`src/rtl/multdiv_if.sv`:
```
// multdiv_if: start/operand/result bundle between the execute stage and the mult/div unit
interface multdiv_if #(parameter int WIDTH = 32);
  logic             ctrl_mult;
  logic             ctrl_div;
  logic [WIDTH-1:0] data_operandA;
  logic [WIDTH-1:0] data_operandB;
  logic [WIDTH-1:0] data_result;
  logic             data_exception;
  logic             data_resultRDY;
  logic             busy;
  modport master (
    output ctrl_mult, ctrl_div, data_operandA, data_operandB,
    input  data_result, data_exception, data_resultRDY, busy
  );
  modport slave (
    input  ctrl_mult, ctrl_div, data_operandA, data_operandB,
    output data_result, data_exception, data_resultRDY, busy
  );
endinterface

```
`src/rtl/multdiv_unit.sv`:
```
// multdiv_unit: iterative signed shift-add multiply and restoring divide, one bit per cycle
module multdiv_unit #(parameter int WIDTH = 32) (
  input  logic      clock,
  input  logic      aclr,
  multdiv_if.slave  bus
);
  localparam int CW = $clog2(WIDTH) + 1;
  typedef enum logic [1:0] {IDLE, MUL, DIV, DONE} state_t;
  state_t state, state_n;
  logic [CW-1:0]      cnt;
  logic [2*WIDTH-1:0] mcand, prod, term;
  logic [WIDTH-1:0]   mplier, dvsr, quo, rem, result, mag_a, mag_b;
  logic [WIDTH:0]     rem_sh, diff;
  logic               neg, exc, rdy, busy_q, last, b_zero;
  assign last   = cnt == CW'(WIDTH);
  assign b_zero = bus.data_operandB == '0;
  assign mag_a  = bus.data_operandA[WIDTH-1] ? -bus.data_operandA : bus.data_operandA;
  assign mag_b  = bus.data_operandB[WIDTH-1] ? -bus.data_operandB : bus.data_operandB;
  assign term   = mplier[0] ? mcand : '0;
  assign rem_sh = {rem, quo[WIDTH-1]};
  assign diff   = rem_sh - {1'b0, dvsr};
  assign bus.data_result    = result;
  assign bus.data_exception = exc;
  assign bus.data_resultRDY = rdy;
  assign bus.busy           = busy_q;
  // state register
  always_ff @(posedge clock or negedge aclr)
    if (!aclr) state <= IDLE;
    else       state <= state_n;
  // next state: multiply wins a simultaneous start, a zero divisor skips straight to DONE
  always_comb begin
    state_n = state;
    unique case (state)
      IDLE:    state_n = bus.ctrl_mult ? MUL : !bus.ctrl_div ? IDLE : b_zero ? DONE : DIV;
      MUL:     state_n = last ? DONE : MUL;
      DIV:     state_n = last ? DONE : DIV;
      default: state_n = IDLE;
    endcase
  end
  // datapath: the multiplier's top bit carries negative weight, so the last step subtracts
  always_ff @(posedge clock or negedge aclr)
    if (!aclr) begin
      cnt    <= '0;
      mcand  <= '0;
      prod   <= '0;
      mplier <= '0;
      dvsr   <= '0;
      quo    <= '0;
      rem    <= '0;
      neg    <= 1'b0;
      result <= '0;
      exc    <= 1'b0;
      rdy    <= 1'b0;
      busy_q <= 1'b0;
    end else begin
      busy_q <= state_n == MUL || state_n == DIV;
      rdy    <= state_n == DONE;
      unique case (state)
        IDLE: begin
          cnt <= '0;
          if (bus.ctrl_mult) begin
            mcand  <= {{WIDTH{bus.data_operandA[WIDTH-1]}}, bus.data_operandA};
            mplier <= bus.data_operandB;
            prod   <= '0;
          end else if (bus.ctrl_div && b_zero) begin
            result <= '0;
            exc    <= 1'b1;
          end else if (bus.ctrl_div) begin
            dvsr <= mag_b;
            quo  <= mag_a;
            rem  <= '0;
            neg  <= bus.data_operandA[WIDTH-1] ^ bus.data_operandB[WIDTH-1];
          end
        end
        MUL: begin
          if (last) begin
            result <= prod[WIDTH-1:0];
            exc    <= !(&prod[2*WIDTH-1:WIDTH-1] || !(|prod[2*WIDTH-1:WIDTH-1]));
          end else begin
            prod   <= cnt == CW'(WIDTH-1) ? prod - term : prod + term;
            mcand  <= mcand << 1;
            mplier <= mplier >> 1;
            cnt    <= cnt + CW'(1);
          end
        end
        DIV: begin
          if (last) begin
            result <= neg ? -quo : quo;
            exc    <= !neg && quo[WIDTH-1];
          end else begin
            rem <= diff[WIDTH] ? rem_sh[WIDTH-1:0] : diff[WIDTH-1:0];
            quo <= {quo[WIDTH-2:0], !diff[WIDTH]};
            cnt <= cnt + CW'(1);
          end
        end
        default: cnt <= '0;
      endcase
    end
endmodule
```
`src/flat_wrapper.sv`:
```
// flat-port wrapper written by rule: the top's interface ports become plain ports
module multdiv_unit_flat 
#(parameter int WIDTH = 32)
  (clock, aclr, bus_ctrl_mult, bus_ctrl_div, bus_data_operandA, bus_data_operandB, bus_data_result, bus_data_exception, bus_data_resultRDY, bus_busy);
  multdiv_if #(.WIDTH(WIDTH)) bus_i ();
  input  logic clock;
  input  logic aclr;
  input wire logic [$bits(bus_i.ctrl_mult)-1:0] bus_ctrl_mult;
  input wire logic [$bits(bus_i.ctrl_div)-1:0] bus_ctrl_div;
  input wire logic [$bits(bus_i.data_operandA)-1:0] bus_data_operandA;
  input wire logic [$bits(bus_i.data_operandB)-1:0] bus_data_operandB;
  output wire logic [$bits(bus_i.data_result)-1:0] bus_data_result;
  output wire logic [$bits(bus_i.data_exception)-1:0] bus_data_exception;
  output wire logic [$bits(bus_i.data_resultRDY)-1:0] bus_data_resultRDY;
  output wire logic [$bits(bus_i.busy)-1:0] bus_busy;
  assign bus_i.ctrl_mult = bus_ctrl_mult;
  assign bus_i.ctrl_div = bus_ctrl_div;
  assign bus_i.data_operandA = bus_data_operandA;
  assign bus_i.data_operandB = bus_data_operandB;
  assign bus_data_result = bus_i.data_result;
  assign bus_data_exception = bus_i.data_exception;
  assign bus_data_resultRDY = bus_i.data_resultRDY;
  assign bus_busy = bus_i.busy;
  multdiv_unit #(.WIDTH(WIDTH)) u_core (.clock(clock), .aclr(aclr), .bus(bus_i));
endmodule
```
`config.mk`:
```
export PLATFORM = asap7
export DESIGN_NAME = multdiv_unit_flat
export DESIGN_NICKNAME = d
export VERILOG_FILES = /design/src/rtl/multdiv_if.sv /design/src/rtl/multdiv_unit.sv /design/src/flat_wrapper.sv
export SDC_FILE = /design/constraint.sdc
export NUM_CORES = 1
export LEC_CHECK = 0
export BUFFER_PORTS_ARGS = -buffer_cell BUFx2_ASAP7_75t_R
export CELL_PAD_IN_SITES_DETAIL_PLACEMENT = 0
export CELL_PAD_IN_SITES_GLOBAL_PLACEMENT = 1
export CORE_UTILIZATION = 35
export CORNER = WC
export DETAILED_ROUTE_END_ITERATION = 12
export GPL_TIMING_DRIVEN = 0
export PLACE_DENSITY = 0.6
export SLEW_MARGIN = 20
export SYNTH_ARGS = -nofsm -noshare
export SYNTH_HDL_FRONTEND = slang
export SYNTH_SLANG_ARGS = --single-unit
export TNS_END_PERCENT = 30
```
`constraint.sdc`:
```
# times in ps, capacitances in fF
create_clock -name clock -period 1230 [get_ports clock]
set_input_delay 246 -clock clock [delete_from_list [all_inputs] [get_ports clock]]
set_output_delay 246 -clock clock [all_outputs]
set_load 5 [all_outputs]
```
## Yosys cells after proc, flatten, opt, wreduce, memory -nomap -nowiden

Cells that the tools add are included.

| word-level totals | value |
|---|---|
| word-level logic and storage cells | 103 |
| bits of input ports | 68 |
| output and inout port bits | 35 |
| bits in registers | 300 |

| cells by class | value |
|---|---|
| multiplexer cells | 43 |
| add/subtract/negate cells | 7 |
| reduce and logical (&&, ||, !) cells | 20 |
| bitwise gates (word level) | 3 |
| eq/ne operators | 17 |

Operators by type and width:

| cell | count |
|---|---|
| $mux 32 | 18 |
| $mux 64 | 6 |
| $pmux 64 s2 | 2 |
| $pmux 32 s2 | 3 |
| $neg 32->32 | 3 |
| $pmux 32 s3 | 1 |
| $add 64x64->64 | 1 |
| $sub 64x64->64 | 1 |
| $reduce_and 33->1 | 1 |
| $reduce_or 33->1 | 1 |
| $sub 33x32->33 | 1 |
| $logic_not 32->1 | 1 |
| $ne 2x2->1 const B | 7 |
| $mux 6 | 2 |
| $reduce_and 5->1 | 2 |
| $add 6x1->6 const B | 1 |
| $eq 2x2->1 const B | 3 |
| $eq 6x5->1 const B | 1 |
| $eq 6x6->1 const B | 1 |
| $mux 1 | 6 |
| $mux 2 | 3 |
| $ne 2x1->1 const B | 3 |
| $pmux 2 s3 | 1 |
| $eq 2x1->1 const B | 2 |
| other kinds (12) | 19 |

## Logic depth before layout (Yosys ltp)

Gate-level depths: netlist of run 1.

| logic depth | value |
|---|---|
| depth in word-level cells | 7 |
| depth in mapped cells | 22 |
| mapped depth without buffers | 17 |

## Least setup slack after synthesis of run 1

Ideal clock, no wire load.

| timing path | value |
|---|---|
| path kind | input port to flip-flop |
| start | input bus_data_operandB[4] |
| end | register u_core.quo[12] |
| buffers on the path | 2 |
| setup time | 38.3 ps |
| required time | 1191.7 ps |
| setup slack | 42.0 ps |
| arrival | 1149.7 ps |
| stages | 15 |
| cells stage by stage | OR5x1 OR4x1 OR4x1 OR3x1 OR4x1 OR5x1 OR3x1 OR2x2 OR5x1 AO21x1 AND2x2 BUFx3 BUFx2 OA211x2 AOI21x1 |

| between the ends | value |
|---|---|
| longest elaborated chain between the ends | 4 |

RTL lines:

| item | line | source |
|---|---|---|
| from (decl) | flat_wrapper.sv:11 | `input wire logic [$bits(bus_i.data_operandB)-1:0] bus_data_operandB;` |
| $logic_not 32->1 | multdiv_unit.sv:16 | `assign b_zero = bus.data_operandB == '0;` |
| $logic_and 1x1->1 | multdiv_unit.sv:65 | `end else if (bus.ctrl_div && b_zero) begin` |
| $ne 2x2->1 (no source line) | -- |  |
| $reduce_and 5->1 (no source line) | -- |  |
| to (signal assigned) | multdiv_unit.sv:70 | `quo <= mag_a;` |
| to (signal assigned) | multdiv_unit.sv:92 | `quo <= {quo[WIDTH-2:0], !diff[WIDTH]};` |
| to (decl) | multdiv_unit.sv:12 | `logic [WIDTH-1:0] mplier, dvsr, quo, rem, result, mag_a, mag_b;` |

Every way passes these cells.
A chain may end at the register's enable or synchronous reset.

==> results of run 1 <==
-- critical path: stages --
cell and delay, ps:
BUFx2_ASAP7_75t_R 42, OR5x1_ASAP7_75t_R 96, OR4x1_ASAP7_75t_R 89, OR4x1_ASAP7_75t_R 83, OR3x1_ASAP7_75t_R 66, OR4x1_ASAP7_75t_R 81
OR5x1_ASAP7_75t_R 91, OR3x1_ASAP7_75t_R 59, OR2x2_ASAP7_75t_R 53, OR5x1_ASAP7_75t_R 83, AO21x1_ASAP7_75t_R 64, OR2x2_ASAP7_75t_R 65
BUFx2_ASAP7_75t_R 70, BUFx2_ASAP7_75t_R 82, AOI21x1_ASAP7_75t_R 30
-- power by group through the flow --
stage,logic (W),clock network (W),registers (W)
global route,0.00223,0.000214,0.000535
detailed placement,0.00212,0,0.000529
global placement,0.00212,0,0.000534
floorplan,0.00180,0,0.000500
finish,0.00214,0.000203,0.000526
CTS,0.00213,0.000207,0.000525
-- layout make-up --
| cell class | count | area, um^2 | share of cell area |
|---|---|---|---|
| multi-input combinational | 2405 | 271.4 | 0.5978 |
| sequential | 300 | 113.7 | 0.2505 |
| clock inverter | 9 | 1.720 | 0.003790 |
| tie | 300 | 13.12 | 0.02891 |
| timing repair buffer | 112 | 10.34 | 0.02277 |
| tap | 316 | 9.215 | 0.02030 |
| inverter | 199 | 8.719 | 0.01921 |
| clock buffer | 31 | 7.742 | 0.01705 |
| buffer | 242 | 18.01 | 0.03966 |
-- placed cells by master (no fill, tap or decap), types with 23 or more instances in the layout --
cell type                  n
XOR2x2_ASAP7_75t_R        69
AND4x1_ASAP7_75t_R        89
NOR2x1_ASAP7_75t_R       126
AND3x1_ASAP7_75t_R        98
AO32x1_ASAP7_75t_R        42
OR3x1_ASAP7_75t_R        112
MAJx2_ASAP7_75t_R         66
AO21x1_ASAP7_75t_R       239
AND2x2_ASAP7_75t_R       110
XNOR2x2_ASAP7_75t_R      229
AND5x1_ASAP7_75t_R        23
AOI21x1_ASAP7_75t_R      151
OA211x2_ASAP7_75t_R      175
OAI21x1_ASAP7_75t_R       68
OA21x2_ASAP7_75t_R       196
OR2x2_ASAP7_75t_R         89
NAND2x1_ASAP7_75t_R      240
BUFx2_ASAP7_75t_R        339
TIEHIx1_ASAP7_75t_R      300
NAND3x1_ASAP7_75t_R       42
DFFASRHQNx1_ASAP7_75t_R  300
INVx1_ASAP7_75t_R        198
OR4x1_ASAP7_75t_R         40
AO221x1_ASAP7_75t_R       47
-- kinds of logic (layout without fill, tap and decap cells) --
| family | after synthesis | count (layout) | share of synthesized area |
|---|---|---|---|
| AND/OR/NAND/NOR | 1003 | 1003 | 0.2302 |
| AO/OA/AOI/OAI | 1036 | 1036 | 0.2904 |
| buffers and inverters | 446 | 593 | 0.06522 |
| XOR/XNOR | 298 | 298 | 0.1160 |
| flip-flops | 300 | 300 | 0.2760 |
| other | 1 | 300 | 0.0001062 |
| adder cells (fa/ha/maj) | 68 | 68 | 0.02201 |
-- through the flow --
| step | std cells | area [um^2] | utilization |
|---|---|---|---|
| 6_report | 3914 | 454.0 | 0.3898 |
| 5_1_grt | 3914 | 454.0 | 0.3898 |
| 4_1_cts | 3912 | 453.8 | 0.3896 |
| 3_5_place_dp | 3874 | 444.3 | 0.3815 |
| 3_3_place_gp | 3868 | 441.7 | 0.3792 |
| 2_1_floorplan | 3451 | 425.1 | - |
-- how the worst max path moves through the flow --
stage	slack, ps	cells past startpoint	endpoint	start
4_1_cts	4	21	u_core.prod[62]	u_core.cnt[1]
3_5_place_dp	-152	16	u_core.prod[54]	bus_data_operandB[3]
3_3_place_gp	-152	16	u_core.prod[54]	bus_data_operandB[3]
5_1_grt	0.5	15	u_core.mplier[6]	bus_data_operandB[3]
2_1_floorplan	42	15	u_core.quo[12]	bus_data_operandB[4]
6_report	12	15	u_core.mcand[5]	bus_data_operandB[3]
-- per-layer routing --
layer  global-route usage  share of wire
M4                0.02124          0.066
M5                0.01432          0.018
M7                      0              0
M3                 0.2442           0.49
M6                      0              0
M2                 0.2868           0.42
-- state kept, by name (all words and copies together) (netlist names), 2 cells and up --
signal                  cells
u_core.bus.data_result     32
u_core.cnt                  6
u_core.dvsr                32
u_core.mcand               64
u_core.mplier              32
u_core.prod                64
u_core.quo                 32
u_core.rem                 32
u_core.state                2
-- timing repair --
action | 4_1_cts | 5_1_grt
gates resized for setup | 9 | 3
setup endpoints to repair | 15 | 26
pin swaps | 0 | 1
setup buffers | 1 | 4
endpoints found under the hold margin | 0 | 0
==> flow_metrics.tcl, run 1 <==
set metrics [dict create \
    grt_pass1_wl_um 18640 \
    groute.usage.overall 0.1170 \
    synthesis.instances 3152 \
    cts-root-to-sink-buffers 3 \
    detailroute.via_count 33406 \
    critical_path.max_fanout 10 \
    dpl_worst_slack_ps -152.0 \
    final_period_utilization 0.9904 \
    switching_share_of_power 0.4697 \
    route.detailed.vias_per_inst 8.535 \
    internal_power_component_w 0.001518 \
    gp_congestion 0.6039 \
    max_cap_violations 0 \
    yosysUniqueCellTypes 42 \
    cp_data_arrival_time_ps 1320 \
    detail_route.wl_per_cell_um 3.400 \
    final-max-slew-violation-count 0 \
    worstSkewPairLatency_ps 146 \
    power.share.clock 0.071 \
    reg2reg_slack_ps 47 \
    p_leak_nw 4351 \
    achievable-frequency_mhz 820.9 \
    sequential_share_of_power 0.183 \
    setup_violations 0 \
    ff_to_ff_start "u_core.mplier[0]" \
    ant_nets 0 \
    io_pins 103 \
    die_height_um 36.31 \
    switchingPower_w 0.001348 \
    holdCritPathClass "flip-flop to flip-flop" \
    via_count_of_the_first_global_routing_pass 28333 \
    cellPowerDensity_nw_per_um2 6323 \
    gr-total-overflow 0 \
    synth_top_cell_by_area "DFFASRHQNx1_ASAP7_75t_R" \
    post_synth.cell_area_avg_um2 0.1307 \
    layout-area-overhead-vs-synth_pct 10.18 \
    grt_max_degree 53 \
    drive_gt1_frac 0.3841 \
    synth-main-ff-cell "DFFASRHQNx1_ASAP7_75t_R" \
    timing.final.crit_period_ps 1218 \
    synth_top_area_share 0.2760 \
    floorplan.die_area_um2 1318 \
    status "finished, final reports clean" \
    coreArea_um2 1165 \
    post-layout-total-power_w 0.002871 \
    totalNegativeSetupSlack_ps 0 \
    route.final.wire_length_um 13310 \
    starting_utilization_of_the_core_area 0.3538 \
    critical_path.startpoint_type "input port" \
    cts_bufs_inserted 22 \
    nFillCells 6125 \
    cts.sinks 300 \
    synth.top_cells.by_area "DFFASRHQNx1_ASAP7_75t_R, XNOR2x2_ASAP7_75t_R, NAND2x1_ASAP7_75t_R, AO21x1_ASAP7_75t_R, OA211x2_ASAP7_75t_R" \
    seq_area_frac_synth 0.2760 \
    tritoncts "built" \
    ctsRootBufferMaster "BUFx8_ASAP7_75t_R" \
    ys_warn_count 1 \
    maxSlewHeadroom 0.4613 \
    combinationalPowerShare 0.746 \
    timing.setup.critical_path_class "input port to flip-flop" \
    wl_m2_um 5617 \
    place.port_buffers 101 \
    synthArstFlopShare 1.000 \
    finalNetCount 3652 \
    ir_worst_vdd_mv 1.689 \
    worstPathRequired_ps 1332 \
    synthesis.area_um2 412.0 \
    worst_r2r_endpoint "u_core.prod[62]" \
    standard_cell_row_count 126 \
    worst-slew-pin-transition_ps 172.4 \
    floorplan.die.width_um 36.31 \
    detailedRoute.firstPassIterationCount 4 \
    finalClockSkew_ps 17.45 \
    postCtsHoldBufs 0 \
    clk_pin_slew_worst_paths_ps 23 \
    cts-htree-levels 1 \
    setup_ws_ps 11.77 \
    post-synth-top-count-cell "DFFASRHQNx1_ASAP7_75t_R" \
    worst_hold_path_cells 1 \
    route.detailed.drc 0 \
    drtIter0Drc 773 \
    ys_seq_elements 300 \
    m4RoutedLength_um 874 \
    detailroute.wirelength.m3_um 6582 \
    final.hold.worst_slack_ps 81.81 \
    worst-r2r-cell-count 20 \
    cp-end-kind "flip-flop" \
    hold_start "u_core.mplier[3]" \
    timing_hold_violations_final 0 \
    grt_setup_unrepaired "false" \
    worst_hold_path.endpoint "u_core.mplier[3]" \
    synth_top_cells_by_count "DFFASRHQNx1_ASAP7_75t_R, NAND2x1_ASAP7_75t_R, AO21x1_ASAP7_75t_R, BUFx2_ASAP7_75t_R, XNOR2x2_ASAP7_75t_R" \
    antenna_cells_inserted 0 \
    hpwl_um 10590 \
]
Power figures use the tool's default switching activity.
==> inputs of run 2 (changes only) <==
--- a/config.mk
+++ b/config.mk
@@ -13,5 +13,5 @@
 export DETAILED_ROUTE_END_ITERATION = 12
 export GPL_TIMING_DRIVEN = 0
-export PLACE_DENSITY = 0.6
+export PLACE_DENSITY = 0.63
 export SLEW_MARGIN = 20
 export SYNTH_ARGS = -nofsm -noshare
==> constraint.sdc (replaced) <==
# times in ps, capacitances in fF
create_clock -name clock -period 1010 [get_ports clock]
set_input_delay 50.5 -clock clock [delete_from_list [all_inputs] [get_ports clock]]
set_output_delay 50.5 -clock clock [all_outputs]
set_load 5 [all_outputs]
==> flow_metrics.tcl, run 2 (synthesis results as in run 1) <==
set metrics [dict create \
    status "finished, final reports clean" \
    reg2reg_slack_ps 10 \
    route.detailed.vias_per_inst 8.453 \
    switching_share_of_power 0.4661 \
    via_count_of_the_first_global_routing_pass 28576 \
    timing.final.crit_period_ps 1002 \
    timing.setup.critical_path_class "input port to flip-flop" \
    gp_congestion 0.6061 \
    gr-total-overflow 0 \
    cts.sinks 300 \
    drtIter0Drc 805 \
    worstSkewPairLatency_ps 144 \
    m4RoutedLength_um 953 \
    cts-htree-levels 1 \
    antenna_cells_inserted 0 \
    starting_utilization_of_the_core_area 0.3538 \
    die_height_um 36.31 \
    detail_route.wl_per_cell_um 3.267 \
    worst_hold_path_cells 5 \
    ant_nets 0 \
    finalNetCount 3764 \
    worstSetupStartpoint "bus_data_operandB[0]" \
    cp-end-kind "flip-flop" \
    setup_ws_ps 8.277 \
    route.detailed.drc 0 \
    cellPowerDensity_nw_per_um2 7593 \
    holdCritPathClass "input port to flip-flop" \
    p_leak_nw 4555 \
    internal_power_component_w 0.001877 \
    floorplan.die.width_um 36.31 \
    critical_path.endpoint "u_core.prod[14]" \
    final_cell_count_no_fill 4024 \
    ctsRootBufferMaster "BUFx8_ASAP7_75t_R" \
    grt_setup_unrepaired "true" \
    maxSlewHeadroom 0.5369 \
    ff_to_ff_start "u_core.cnt[1]" \
    critical_path.max_fanout 10 \
    drive_gt1_frac 0.4048 \
    cts_bufs_inserted 22 \
    worst-r2r-cell-count 17 \
    route.final.wire_length_um 13150 \
    final_cell_mix "BUFx2_ASAP7_75t_R, DFFASRHQNx1_ASAP7_75t_R, TIEHIx1_ASAP7_75t_R" \
    grt_pass1_wl_um 18560 \
    detailedRoute.firstPassIterationCount 4 \
    power.share.clock 0.069 \
    coreArea_um2 1165 \
    tritoncts "built" \
    worstPathRequired_ps 1113 \
    place.port_buffers 101 \
    finalClockSkew_ps 16.75 \
    achievable-frequency_mhz 998.3 \
    worst-slew-pin-transition_ps 148.2 \
    setup_violations 0 \
    detailroute.via_count 34015 \
    place_inst 3874 \
    ir_worst_vdd_mv 2.495 \
    critical_path.startpoint_type "input port" \
    combinationalPowerShare 0.749 \
    final-max-slew-violation-count 0 \
    timing_hold_violations_final 0 \
    worst_r2r_endpoint "u_core.prod[57]" \
    switchingPower_w 0.001642 \
    io_pins 103 \
    detailroute.wirelength.m3_um 6500 \
    sequential_share_of_power 0.182 \
    final_period_utilization 0.9918 \
    layout_commonest_cell "BUFx2_ASAP7_75t_R" \
    hpwl_um 10330 \
    nFillCells 6146 \
    groute.usage.overall 0.1156 \
    standard_cell_row_count 126 \
    max_cap_violations 0 \
    cts-root-to-sink-buffers 3 \
    floorplan.die_area_um2 1318 \
    wl_m2_um 5500 \
    clk_pin_slew_worst_paths_ps 24 \
    layout-area-overhead-vs-synth_pct 12.64 \
    dpl_worst_slack_ps -172.9 \
    layout_top_registers "u_core.mcand x64, u_core.prod x64" \
    grt_max_degree 56 \
    cp_data_arrival_time_ps 1105 \
]
==> run 2: through the flow <==
step / area (um^2) / utilization / hold WS, ps / setup TNS (ps) / power [W]
final: 464.1 / 0.3985 / 10.85 / 0 / 0.003524
after global placement: 442.5 / 0.3799 / 81.67 / -54883 / 0.003223
after detailed placement: 445.2 / 0.3823 / 55.97 / -33818 / 0.003224
after global routing: 464.1 / 0.3985 / 1.711 / -2.632 / 0.003650
after CTS: 461.9 / 0.3966 / 0.7872 / 0 / 0.003489
after floorplan: 425.9 / - / 22.25 / 0 / 0.002802
==> run 2: area by class of cell <==
class | instances | area (um^2) | share of cell area
clock buffers | 30 | 7.742 | 0.01668
clock inverters | 8 | 1.312 | 0.002827
tie cells | 300 | 13.12 | 0.02827
well taps | 316 | 9.215 | 0.01985
flip-flops and latches | 300 | 113.7 | 0.2450
multi-input cells | 2405 | 271.9 | 0.5858
plain buffers | 239 | 19.38 | 0.04175
inverters | 199 | 8.733 | 0.01882
repair buffers | 227 | 19.00 | 0.04093
==> run 2: power groups by stage <==
stage                     registers, W  clock network, W  logic, W
after global placement        0.000650                 0   0.00257
after CTS                     0.000640          0.000248   0.00260
final                         0.000642          0.000245   0.00264
after global routing          0.000652          0.000257   0.00274
after floorplan               0.000608                 0   0.00219
after detailed placement      0.000646                 0   0.00258
==> run 2: critical path: stages <==
cell                delay (ps)
BUFx2_ASAP7_75t_R           38
OR5x1_ASAP7_75t_R           90
OR4x1_ASAP7_75t_R           89
OR4x1_ASAP7_75t_R           81
OR3x1_ASAP7_75t_R           66
OR4x1_ASAP7_75t_R           80
OR5x1_ASAP7_75t_R           92
OR3x1_ASAP7_75t_R           58
OR2x2_ASAP7_75t_R           52
OR5x1_ASAP7_75t_R           78
AO21x1_ASAP7_75t_R          64
NOR2x2_ASAP7_75t_R          51
BUFx4f_ASAP7_75t_R          59
BUFx4f_ASAP7_75t_R          58
AO32x1_ASAP7_75t_R          46
BUFx2_ASAP7_75t_R           27
==> run 2: timing repair <==
item,in CTS,in global routing
hold buffers,78,1
setup buffers,19,22
hold endpoints to repair,202,1
endpoints found under the setup margin,44,122
gates resized for setup,25,37
pin swaps,14,22
==> run 2: worst min-delay path by stage <==
stage	from	to	slack (ps)
finish	bus_data_operandA[11]	u_core.mcand[11]	11
global route	bus_data_operandA[3]	u_core.mcand[3]	2
CTS	bus_data_operandB[12]	u_core.mplier[12]	0.8
detailed placement	aclr	u_core.prod[59]	56
global placement	u_core.mplier[16]	u_core.mplier[16]	82
floorplan	aclr	u_core.bus.busy	22
==> run 2: layer usage <==
| metal | GRT usage | vias to the layer above |
|---|---|---|
| M7 | 0 | - |
| M6 | 0 | 2 |
| M5 | 0.01208 | 2 |
| M4 | 0.01956 | 157 |
| M3 | 0.2399 | 1857 |
| M2 | 0.2883 | 19960 |
| M1 | - | 12037 |
==> inputs of run 3 (changes only) <==
CORE_UTILIZATION = 46   (was 35)
PLACE_DENSITY = 0.78   (was 0.63)
==> flow_metrics.tcl, run 3 (synthesis results as in run 1) <==
set metrics [dict create \
    final_area_um2 461.4 \
    combinationalPowerShare 0.748 \
    die_height_um 31.93 \
    status "finished, final reports clean" \
    tritoncts "built" \
    groute.layer.m4.usage 0.02629 \
    totalNegativeSetupSlack_ps 0 \
    nFillCells 4939 \
    final_period_utilization 0.9900 \
    worst-slew-pin-transition_ps 145.1 \
    cts_bufs_inserted 21 \
    layout_top_registers "u_core.mcand x64, u_core.prod x64" \
    sequential_share_of_power 0.183 \
    achievable-frequency_mhz 1000 \
    cp-end-kind "flip-flop" \
    critical_path.startpoint_type "flip-flop" \
    wl_m2_um 4637 \
    place.port_buffers 101 \
    p_leak_nw 4538 \
    timing.setup.critical_path_class "flip-flop to flip-flop" \
    detailedRoute.firstPassIterationCount 4 \
    route.detailed.drc 0 \
    drive_gt1_frac 0.4033 \
    holdCritPathClass "input port to flip-flop" \
    worstPathRequired_ps 1104 \
    cts-root-to-sink-buffers 3 \
    clk_pin_slew_worst_paths_ps 23 \
    worstSkewPairLatency_ps 140 \
    drtIter0Drc 869 \
    worst_hold_path_cells 4 \
    cts.sinks 300 \
    ir_worst_vdd_mv 2.568 \
    timing_hold_violations_final 0 \
    m4RoutedLength_um 1160 \
    maxSlewHeadroom 0.5464 \
    grtUsagem2 0.3322 \
    via_count_of_the_first_global_routing_pass 28425 \
    switching_share_of_power 0.4638 \
    timing.final.crit_period_ps 999.9 \
    ctsRootBufferMaster "BUFx8_ASAP7_75t_R" \
    place_inst 3834 \
    worst-r2r-cell-count 20 \
    switchingPower_w 0.001621 \
    route.final.wire_length_um 12120 \
    internal_power_component_w 0.001869 \
    power.share.clock 0.069 \
    standard_cell_row_count 110 \
    final_cell_mix "BUFx2_ASAP7_75t_R, DFFASRHQNx1_ASAP7_75t_R, TIEHIx1_ASAP7_75t_R" \
    cts-htree-levels 1 \
    final_cell_count_no_fill 3973 \
    post-layout-total-power_w 0.003494 \
    gr-total-overflow 0 \
    setup_violations 0 \
    dpl_worst_slack_ps -162.4 \
    coreArea_um2 886.9 \
    top_usage_layer "M2" \
    io_pins 103 \
    groute.usage.overall 0.1369 \
    cellPowerDensity_nw_per_um2 7574 \
    detailroute.wirelength.m3_um 6003 \
    finalNetCount 3752 \
    grt_pass1_wl_um 17460 \
    layout_commonest_cell "BUFx2_ASAP7_75t_R" \
    gp_congestion 0.6194 \
    detailroute.via_count 33662 \
    critical_path.max_fanout 19 \
    layout-area-overhead-vs-synth_pct 11.98 \
    placed_instance_area_um2 444.1 \
    grt_setup_unrepaired "true" \
    detail_route.wl_per_cell_um 3.050 \
    finalClockSkew_ps 16.31 \
    route.detailed.vias_per_inst 8.473 \
    starting_utilization_of_the_core_area 0.4646 \
    use_m3 0.2841 \
    antenna_cells_inserted 0 \
    grt_max_degree 56 \
    floorplan.die_area_um2 1019 \
    ant_nets 0 \
    hpwl_um 9505 \
    final-max-slew-violation-count 0 \
    cp_data_arrival_time_ps 1094 \
    max_cap_violations 0 \
    floorplan.die.width_um 31.93 \
    setup_ws_ps 10.14 \
]
-- run 3: changes by cell type in the layout (fill, tap and decap cells not counted), sizes merged --
cell	delta
BUF	-13
INV	+4
CKINVDC	-2
-- run 3: repair_timing --
item / 4_1_cts / 5_1_grt
resized for setup: 23 / 29
setup buffers: 17 / 18
gates cloned: 0 / 0
setup endpoints to repair: 41 / 163
hold buffers: 73 / 0
pin swaps: 12 / 16
endpoints found under the hold margin: 213 / 0
-- run 3: final cells by class --
cell class | count | area (um^2) | area share
well taps | 276 | 8.048 | 0.01744
repair buffers | 215 | 17.99 | 0.03900
inverters | 199 | 8.733 | 0.01893
tie cells | 300 | 13.12 | 0.02844
flip-flops and latches | 300 | 113.7 | 0.2465
plain buffers | 240 | 19.33 | 0.04191
clock buffers | 28 | 7.538 | 0.01634
clock inverters | 10 | 1.021 | 0.002212
multi-input cells | 2405 | 271.8 | 0.5892
-- run 3: critical path, cell delays in order (launching register included) --
cell                     delay [ps]
DFFASRHQNx1_ASAP7_75t_R          92
OR5x1_ASAP7_75t_R                82
BUFx6f_ASAP7_75t_R               36
BUFx2_ASAP7_75t_R                31
OR2x6_ASAP7_75t_R                49
BUFx12f_ASAP7_75t_R              37
AO21x1_ASAP7_75t_R               34
AO21x1_ASAP7_75t_R               38
FAx1_ASAP7_75t_R                 44
INVx1_ASAP7_75t_R                25
AOI221x1_ASAP7_75t_R             33
OR4x1_ASAP7_75t_R                44
AO211x2_ASAP7_75t_R              51
AND4x1_ASAP7_75t_R               53
OAI21x1_ASAP7_75t_R              28
AO221x1_ASAP7_75t_R              59
AO221x2_ASAP7_75t_R              68
BUFx3_ASAP7_75t_R                34
AOI211x1_ASAP7_75t_R             29
XNOR2x2_ASAP7_75t_R              64
OAI22x1_ASAP7_75t_R              22
-- run 3: worst paths after layout --
| check | start | endpoint | slack (ps) |
|---|---|---|---|
| min in group asynchronous | aclr | u_core.dvsr[6] | 29 |
| max in group asynchronous | aclr | u_core.prod[57] | 718 |
| min reg2reg | u_core.mplier[6] | u_core.mplier[6] | 82 |
| max | u_core.cnt[1] | u_core.prod[54] | 10 |
| min | bus_data_operandB[0] | u_core.mplier[0] | 8 |
| max reg2reg | u_core.cnt[1] | u_core.prod[54] | 10 |
-- run 3: through the flow --
| stage | hold slack, ps | utilization |
|---|---|---|
| after global routing | 4.436 | 0.5202 |
| after detailed placement | 50.22 | 0.5007 |
| final | 8.320 | 0.5202 |
| after global placement | 81.12 | 0.4976 |
| after CTS | 0.5817 | 0.5184 |
| after floorplan | 22.25 | - |
-- run 3: power groups by stage --
stage,Clock (W),Combinational [W],Sequential (W)
2_1_floorplan,0,0.00219,0.000608
3_3_place_gp,0,0.00254,0.000646
3_5_place_dp,0,0.00255,0.000642
4_1_cts,0.000242,0.00257,0.000636
5_1_grt,0.000251,0.00271,0.000648
6_report,0.000241,0.00261,0.000639
-- run 3: metal layers --
metal | part of all wire | up-vias
M1 | - | 12014
M2 | 0.38 | 19196
M3 | 0.50 | 2247
M4 | 0.096 | 203
M5 | 0.026 | 2
M6 | 0.00017 | 0
M7 | 0 | -
